`src/rtl/cbfp0_reorder_buf.sv`:
```
// Ping-pong reorder buffer after the stage-0 CBFP normaliser: collects 4 beats x 16 lanes
// per 64-point block and re-emits them in stride-4 (transposed) order with the block shifts.
module cbfp0_reorder_buf #(
  parameter int unsigned DATA_WIDTH  = 11,
  parameter int unsigned SHIFT_WIDTH = 5,
  parameter int unsigned LANES       = 16
) (
  input  logic                          clk,
  input  logic                          rstn,
  input  logic                          din_valid,
  input  logic signed [DATA_WIDTH-1:0]  din_real [0:LANES-1],
  input  logic signed [DATA_WIDTH-1:0]  din_imag [0:LANES-1],
  input  logic        [SHIFT_WIDTH-1:0] shift_re_in,
  input  logic        [SHIFT_WIDTH-1:0] shift_im_in,
  output logic                          valid_out,
  output logic signed [DATA_WIDTH-1:0]  dout_real [0:LANES-1],
  output logic signed [DATA_WIDTH-1:0]  dout_imag [0:LANES-1],
  output logic        [SHIFT_WIDTH-1:0] shift_re_out,
  output logic        [SHIFT_WIDTH-1:0] shift_im_out,
  output logic        [7:0]             blk_cnt
);

  localparam logic ST_IDLE = 1'b0;
  localparam logic ST_READ = 1'b1;

  // Storage index is {bank, row, lane} on write and {bank, lane, row} on read.
  logic signed [DATA_WIDTH-1:0]  r_mem_re [0:127];
  logic signed [DATA_WIDTH-1:0]  r_mem_im [0:127];
  logic        [SHIFT_WIDTH-1:0] r_sh_re  [0:1];
  logic        [SHIFT_WIDTH-1:0] r_sh_im  [0:1];

  logic [1:0] r_wcnt;
  logic       r_wbank;
  logic [1:0] r_full;
  logic       r_state;
  logic       r_rbank;
  logic [1:0] r_rcnt;

  logic                          r_valid;
  logic signed [DATA_WIDTH-1:0]  r_dout_re [0:LANES-1];
  logic signed [DATA_WIDTH-1:0]  r_dout_im [0:LANES-1];
  logic        [SHIFT_WIDTH-1:0] r_shift_re;
  logic        [SHIFT_WIDTH-1:0] r_shift_im;
  logic        [7:0]             r_blk_cnt;

  logic       w_wr_done;
  logic       w_rd_go;
  logic       w_rd_bank;
  logic [1:0] w_rd_cnt;
  logic       w_rd_done;
  logic [1:0] w_full_nxt;

  assign w_wr_done = din_valid && (r_wcnt == 2'd3);

  // Idle entry emits beat 0 immediately, so a newly full bank costs no bubble.
  // With both banks full the older one is the one the writer will hit next.
  assign w_rd_go   = (r_state == ST_READ) || (r_full != 2'b00);
  assign w_rd_bank = (r_state == ST_READ) ? r_rbank :
                     ((&r_full) ? r_wbank : r_full[1]);
  assign w_rd_cnt  = (r_state == ST_READ) ? r_rcnt : 2'd0;
  assign w_rd_done = w_rd_go && (w_rd_cnt == 2'd3);

  always_comb begin
    w_full_nxt = r_full;
    if (w_rd_done) w_full_nxt[w_rd_bank] = 1'b0;
    if (w_wr_done) w_full_nxt[r_wbank] = 1'b1;
  end

  always_ff @(posedge clk) begin
    if (din_valid) begin
      for (int l = 0; l < LANES; l++) begin
        r_mem_re[{r_wbank, r_wcnt, 4'(l)}] <= din_real[l];
        r_mem_im[{r_wbank, r_wcnt, 4'(l)}] <= din_imag[l];
      end
    end
  end

  always_ff @(posedge clk or negedge rstn) begin
    if (!rstn) begin
      r_wcnt   <= 2'd0;
      r_wbank  <= 1'b0;
      r_full   <= 2'b00;
      r_sh_re  <= '{default: '0};
      r_sh_im  <= '{default: '0};
    end else begin
      r_full <= w_full_nxt;
      if (din_valid) r_wcnt <= r_wcnt + 2'd1;
      if (w_wr_done) begin
        r_sh_re[r_wbank] <= shift_re_in;
        r_sh_im[r_wbank] <= shift_im_in;
        r_wbank          <= ~r_wbank;
      end
    end
  end

  always_ff @(posedge clk or negedge rstn) begin
    if (!rstn) begin
      r_state    <= ST_IDLE;
      r_rbank    <= 1'b0;
      r_rcnt     <= 2'd0;
      r_valid    <= 1'b0;
      r_dout_re  <= '{default: '0};
      r_dout_im  <= '{default: '0};
      r_shift_re <= '0;
      r_shift_im <= '0;
      r_blk_cnt  <= 8'd0;
    end else if (w_rd_go) begin
      r_state    <= w_rd_done ? ST_IDLE : ST_READ;
      r_rbank    <= w_rd_bank;
      r_rcnt     <= w_rd_cnt + 2'd1;
      r_valid    <= 1'b1;
      r_shift_re <= r_sh_re[w_rd_bank];
      r_shift_im <= r_sh_im[w_rd_bank];
      for (int l = 0; l < LANES; l++) begin
        r_dout_re[l] <= r_mem_re[{w_rd_bank, 4'(l), w_rd_cnt}];
        r_dout_im[l] <= r_mem_im[{w_rd_bank, 4'(l), w_rd_cnt}];
      end
      if (w_rd_done) r_blk_cnt <= r_blk_cnt + 8'd1;
    end else begin
      r_state    <= ST_IDLE;
      r_rcnt     <= 2'd0;
      r_valid    <= 1'b0;
      r_dout_re  <= '{default: '0};
      r_dout_im  <= '{default: '0};
      r_shift_re <= '0;
      r_shift_im <= '0;
    end
  end

  assign valid_out    = r_valid;
  assign dout_real    = r_dout_re;
  assign dout_imag    = r_dout_im;
  assign shift_re_out = r_shift_re;
  assign shift_im_out = r_shift_im;
  assign blk_cnt      = r_blk_cnt;

  // A write into a still-full bank is only safe if that bank's last beat leaves this cycle.
  a_no_overflow : assert property (@(posedge clk) disable iff (!rstn)
    din_valid |-> !(r_full[r_wbank] && !(w_rd_done && (w_rd_bank == r_wbank))))
    else $error("reorder buffer overflow: write into full bank %0d", r_wbank);

endmodule
```
`config.mk`:
```
export PLATFORM = ihp-sg13g2
export DESIGN_NAME = cbfp0_reorder_buf
export DESIGN_NICKNAME = d
export VERILOG_FILES = /design/src/rtl/cbfp0_reorder_buf.sv
export SDC_FILE = /design/constraint.sdc
export NUM_CORES = 2
export LEC_CHECK = 0
export BUFFER_PORTS_ARGS = -buffer_cell sg13g2_buf_2
export CORE_UTILIZATION = 60
export DETAILED_ROUTE_END_ITERATION = 7
export PLACE_DENSITY_LB_ADDON = 0.05
export SLEW_MARGIN = 0
export SYNTH_ARGS = -nofsm -noshare
export SYNTH_HDL_FRONTEND = slang
export SYNTH_SLANG_ARGS = --single-unit
```
`constraint.sdc`:
```
create_clock -name clk -period 1.5 [get_ports clk]
set_clock_uncertainty 0.15 [all_clocks]
set_input_delay 0.075 -clock clk [delete_from_list [all_inputs] [get_ports clk]]
set_output_delay 0.075 -clock clk [all_outputs]
set_load 0.1 [all_outputs]
```
# ---- After elaboration in Yosys (flattened, before gate mapping)
# Memories as Yosys holds them, arrays and structs flattened.
# Index checks and enable logic that the tools add are counted.
dict set report totals {
  reg_bits 400
  ramBits 2816
  wordCells 104
  mem_count 2
  input_bits 365
}
# name words width read_ports rd_ports_with_merged_regs wr line
set memory_table {}
lappend memory_table {r_mem_im 128 11 16 0 16 28} ;# logic signed [DATA_WIDTH-1:0] r_mem_im [0:127];
lappend memory_table {r_mem_re 128 11 16 0 16 27} ;# logic signed [DATA_WIDTH-1:0] r_mem_re [0:127];
dict set report classes {
  add_sub_neg 3
  reduce_logical 9
  mux 29
  bitwise 6
  eq_ne 2
  order_cmp 7
}
# cell count
set ops {}
lappend ops {{$mux W176} 2}
lappend ops {{$mux W5} 9}
lappend ops {{$bwmux W10} 2}
lappend ops {{$mux W1} 9}
lappend ops {{$add A8 B1 Y8 const B} 1}
lappend ops {{$mux W2} 4}
lappend ops {{$demux W5 S1} 1}
lappend ops {{$logic_and A1 B1 Y1} 5}
lappend ops {{$add A2 B1 Y2 const B} 2}
lappend ops {{$eq A2 B2 Y1 const B} 2}
lappend ops {{$ge A2 B2 Y1 const B} 2}
lappend ops {{$lt A1 B2 Y1 const B} 2}
lappend ops {{$not A1 Y2} 2}
lappend ops {{$reduce_and A2 Y1} 2}
lappend ops {{$and A2 B2 Y2} 1}
lappend ops {{$demux W1 S1} 2}
lappend ops {{$ge A1 B1 Y1 const B} 2}
lappend ops {{$lt A2 B1 Y1 const B} 1}
lappend ops {{$not A2 Y2} 1}
lappend ops {{$or A2 B2 Y2} 1}
lappend ops {{$reduce_bool A2 Y1} 1}
lappend ops {{$logic_or A1 B1 Y1} 1}
lappend ops {{$not A1 Y1} 1}

# ---- Logic depth before layout (Yosys ltp)
dict set report depth {
  depth_word 12
  depth_mapped 11
  depth_no_buf 5
}

# ---- Worst setup path after synthesis
# No wires, ideal clock.
dict set report synth_timing {
  path_type {reg2reg}
  startpoint {register r_blk_cnt[0], in the netlist blk_cnt[0]}
  endpoint {register r_blk_cnt[6], in the netlist blk_cnt[6]}
  required_ns 1.212
  setup_slack_ns 0.095
  setup_time_ns 0.138
  path_stages_with_launch 6
  period_less_slack_ns 1.405
  arrival_ns 1.118
  path_cell_list {dfrbpq_1 buf_1 and4_1 buf_8 nand4_1 xnor2_1}
}
dict set report synth_via {
  elab_chain_cells 1
}
# item line
set synth_rtl {}
lappend synth_rtl {{from (decl)} 44} ;# logic [7:0] r_blk_cnt;
lappend synth_rtl {{from (signal assigned)} 118} ;# if (w_rd_done) r_blk_cnt <= r_blk_cnt + 8'd1;
lappend synth_rtl {{$add A8 B1 Y8} 118}
# Every way passes these cells.
# A chain may end at the register's enable or synchronous reset.

# ---- Worst setup path in the final report
dict set report layout_timing {
  startpoint {register r_rcnt[1]}
  endpoint {register r_dout_im, in the netlist dout_imag[65]}
}
dict set report layout_via {
  elab_chain_cells 3
}
# item line
set layout_rtl {}
lappend layout_rtl {{from (decl)} 37} ;# logic [1:0] r_rcnt;
lappend layout_rtl {{from (signal assigned)} 110} ;# r_rcnt <= w_rd_cnt + 2'd1;
lappend layout_rtl {{$mux W2} 60} ;# assign w_rd_cnt = (r_state == ST_READ) ? r_rcnt : 2'd0;
lappend layout_rtl {{$mem_v2 Z128 W11} n/a}
lappend layout_rtl {{$mux W176} 107} ;# end else if (w_rd_go) begin
lappend layout_rtl {{to (signal, indexed assignment)} 116} ;# r_dout_im[l] <= r_mem_im[{w_rd_bank, 4'(l), w_rd_cnt}];
lappend layout_rtl {{to (decl)} 41} ;# logic signed [DATA_WIDTH-1:0] r_dout_im [0:LANES-1];
# Every way passes these cells.

==> results_dict.tcl <==
set metrics [dict create \
    wl_per_cell_um 35.9 \
    power_density_mw_per_mm2 1170 \
    path_max_fanout 7 \
    avgSynthCellArea_um2 22.2 \
    reg2reg_to "dout_imag[65]" \
    antenna_found_initial 25 \
    startpoint "r_rcnt[1]" \
    busiest_layer "Metal2" \
    fill_cells 16400 \
    routed_wl_mm 635 \
    arrival_ps 1810 \
    hold_viol 0 \
    dieHeight_um 706 \
    dieWidth_um 706 \
    core_area_mm2 0.449 \
    endpoint "dout_imag[65]" \
    r2r-start "r_rcnt[1]" \
    grt_max_degree 17 \
    clock_latency_ps 480 \
    slew_headroom_pct 85.5 \
    synth_cell_types 31 \
    use_metal3_pct 25.0 \
    clk_path_buf_depth 4 \
    synthMuxAreaShare_pct 19.3 \
    pre_cts_ws_ps -470 \
    min_period_ps 1590 \
    drt_iter0_drc 6874 \
    cts_num_sinks 3216 \
    yosysWarnings 1 \
    syn_inst 12200 \
    ant_nets 0 \
    status "finished with violations" \
    vias_per_cell 6.05 \
    dpl.hpwl_mm 466 \
    vias 107000 \
    rows 177 \
    grtUsagemetal2_pct 37.9 \
    violations "max-fanout violations, negative setup slack" \
    crit_path_end_kind "flop" \
    io_pins 736 \
    p_leak_nw 9610 \
    hold_class "flop to flop" \
    required_ps 1710 \
    syn2layout_area_growth_pct 29.0 \
    grt_pass1_wl_mm 915 \
    tightest_slew_ps 363 \
    drv_fanout 1 \
    htreeDepth 6 \
    io_buffers 735 \
    tap_cells 0 \
    critPathLaunchType "flop" \
    grt_usage_pct 15.6 \
    overflow 0 \
    worst-setup-path-type "flop to flop" \
    rsz0062_at_grt "yes" \
    synth-simple-area-share_pct 7.59 \
    cts-root-buf "buf_16" \
    finalNonFillerCells 17700 \
    fin_ws_ps -95.0 \
    synth_comb_area_leader "multiplexers" \
    min_period_over_period_pct 106 \
    placed_cells 16300 \
    rr_worst_depth 12 \
    clkTransAtPathRegs_ps 30 \
    drcViolationCount 0 \
    synth_seq_area_share_pct 58.3 \
    cts_tree "built" \
    drv_cap 0 \
    nets 18000 \
    yosys_register_bits 3216 \
    grt_pass1_vias 111000 \
    max_clock_freq_mhz 627 \
    synth_area_mm2 0.270 \
    cts_buffers 483 \
    slew_viol_final 0 \
    metal4_usage_pct 0.693 \
    final_layout_size_suffix_gt1_share_pct 15.7 \
    setup_viol 87 \
    initial_core_util_pct 60.2 \
    synthXorXnorAreaFrac_pct 0.0591 \
    r2r_slack_ps -90 \
    gp_congestion 0.524 \
    die_area_mm2 0.499 \
    vdd_drop_max_uv 34800 \
    firstDrtPassIters 6 \
    synth_compound_area_share_pct 6.85 \
]
logic make-up after synthesis:
kind of cell           after synthesis
multiplexers                      2868
flip-flops                        3216
buffers and inverters             1774
XOR/XNOR                            11
AND/OR/NAND/NOR                   2481
other                                1
AO/OA/AOI/OAI                     1836
registers in the layout, summed over array words and instances (netlist names):
name          flops
shift_re_out      5
r_wbank           1
r_wcnt            2
r_mem_re       1408
dout_imag       176
shift_im_out      5
r_state           1
dout_real       176
r_mem_im       1408
r_sh_re          10
valid_out         1
r_full            2
r_rbank           1
r_rcnt            2
r_sh_im          10
blk_cnt           8
cells in the final DEF, fill, tap and decap left out, drive strengths merged:
cell type / Yosys / layout
buf: 1273 / 3261
nor2: 667 / 667
nor2b: 1 / 1
or2: 134 / 134
tiehi: 1 / 2816
inv: 501 / 501
a221oi: 267 / 267
xor2: 2 / 2
and4: 1 / 1
a21oi: 119 / 119
antennanp: 0 / 5
nor3: 4 / 4
o21ai: 1231 / 1231
dfrbpq: 3216 / 3216
mux2: 2868 / 2868
a22oi: 219 / 219
nand2: 463 / 463
nand4: 3 / 3
and2: 114 / 114
xnor2: 9 / 9
dlygate4sd3: 0 / 723
nand3: 499 / 499
nand2b: 595 / 595
synthesized netlist by cell type, drive strengths merged:
library cell,instances,area [um^2]
dfrbpq,3216,158000
mux2,2868,52000
buf,1273,18700
o21ai,1231,11200
nor2,667,4860
nand2b,595,5400
inv,501,2750
nand3,499,4530
nand2,463,3360
a221oi,267,3880
a22oi,219,2380
or2,134,1220
a21oi,119,1090
and2,114,1030
xnor2,9,131
nor3,4,50.8
nand4,3,32.7
xor2,2,29.0
and4,1,14.5
nor2b,1,9.07
tiehi,1,7.26
stage by stage:
step / hold WS, ps / cell area [um^2] / power [mW] / TNS, ps / utilization [%]
after floorplan: 22.0 / 291000 / 276 / 0 / -
after global placement: 119 / 304000 / 314 / -34250 / 67.7
after detailed placement: 124 / 304000 / 318 / -68450 / 67.7
after CTS: 0.112 / 341000 / 399 / -919 / 76.1
after global routing: -0.178 / 349000 / 424 / -18910 / 77.7
final: 126 / 349000 / 409 / -2120 / 77.7
area by class of cell:
cell class	instances	area [um^2]	share of cell area (%)
multi-input combinational	7196	91700	26.3
timing repair buffer	3455	52100	14.9
antenna	5	27.2	0.00781
sequential	3216	158000	45.2
tie	2816	20400	5.86
clock buffer	529	24000	6.88
inverter	501	2750	0.790
power by group:
group / internal [mW] / switching (mW)
Combinational: 68.6 / 70.8
Clock: 51.2 / 26.3
Sequential: 176 / 16.2
repair_timing:
item | 4_1_cts | 5_1_grt
endpoints found under the hold margin | 2894 | 17
hold buffers | 711 | 12
pin swaps | 86 | 425
setup endpoints to repair | 993 | 1101
setup buffers | 32 | 154
gates resized for setup | 229 | 612
worst min path at each step:
stage / start / endpoint / slack, ps / depth (start not counted)
after global routing: din_imag[137] / r_mem_im[115][5] / -0.2 / 3
after CTS: din_imag[137] / r_mem_im[99][5] / 0.1 / 3
final: blk_cnt[7] / blk_cnt[7] / 130 / 1
after global placement: blk_cnt[7] / blk_cnt[7] / 120 / 1
after floorplan: rstn / blk_cnt[0] / 20 / 0
after detailed placement: blk_cnt[7] / blk_cnt[7] / 120 / 1
per-layer routing:
layer   share of wire (%)  wire length (um)
Metal2                 52            331000
Metal3                 44            277000
Metal4                4.2             26700
Metal5              0.074               470
worst max-delay path, cell delays in order (launching register included):
cell      delay, ps
dfrbpq_2        230
buf_8           100
buf_8            70
buf_16           80
buf_16           80
buf_16           80
buf_16           80
buf_16           70
nand2b_1         90
nand3_1          60
o21ai_1          90
a221oi_1        190
or2_1           120
No activity file was read; power rests on OpenSTA's default activity.
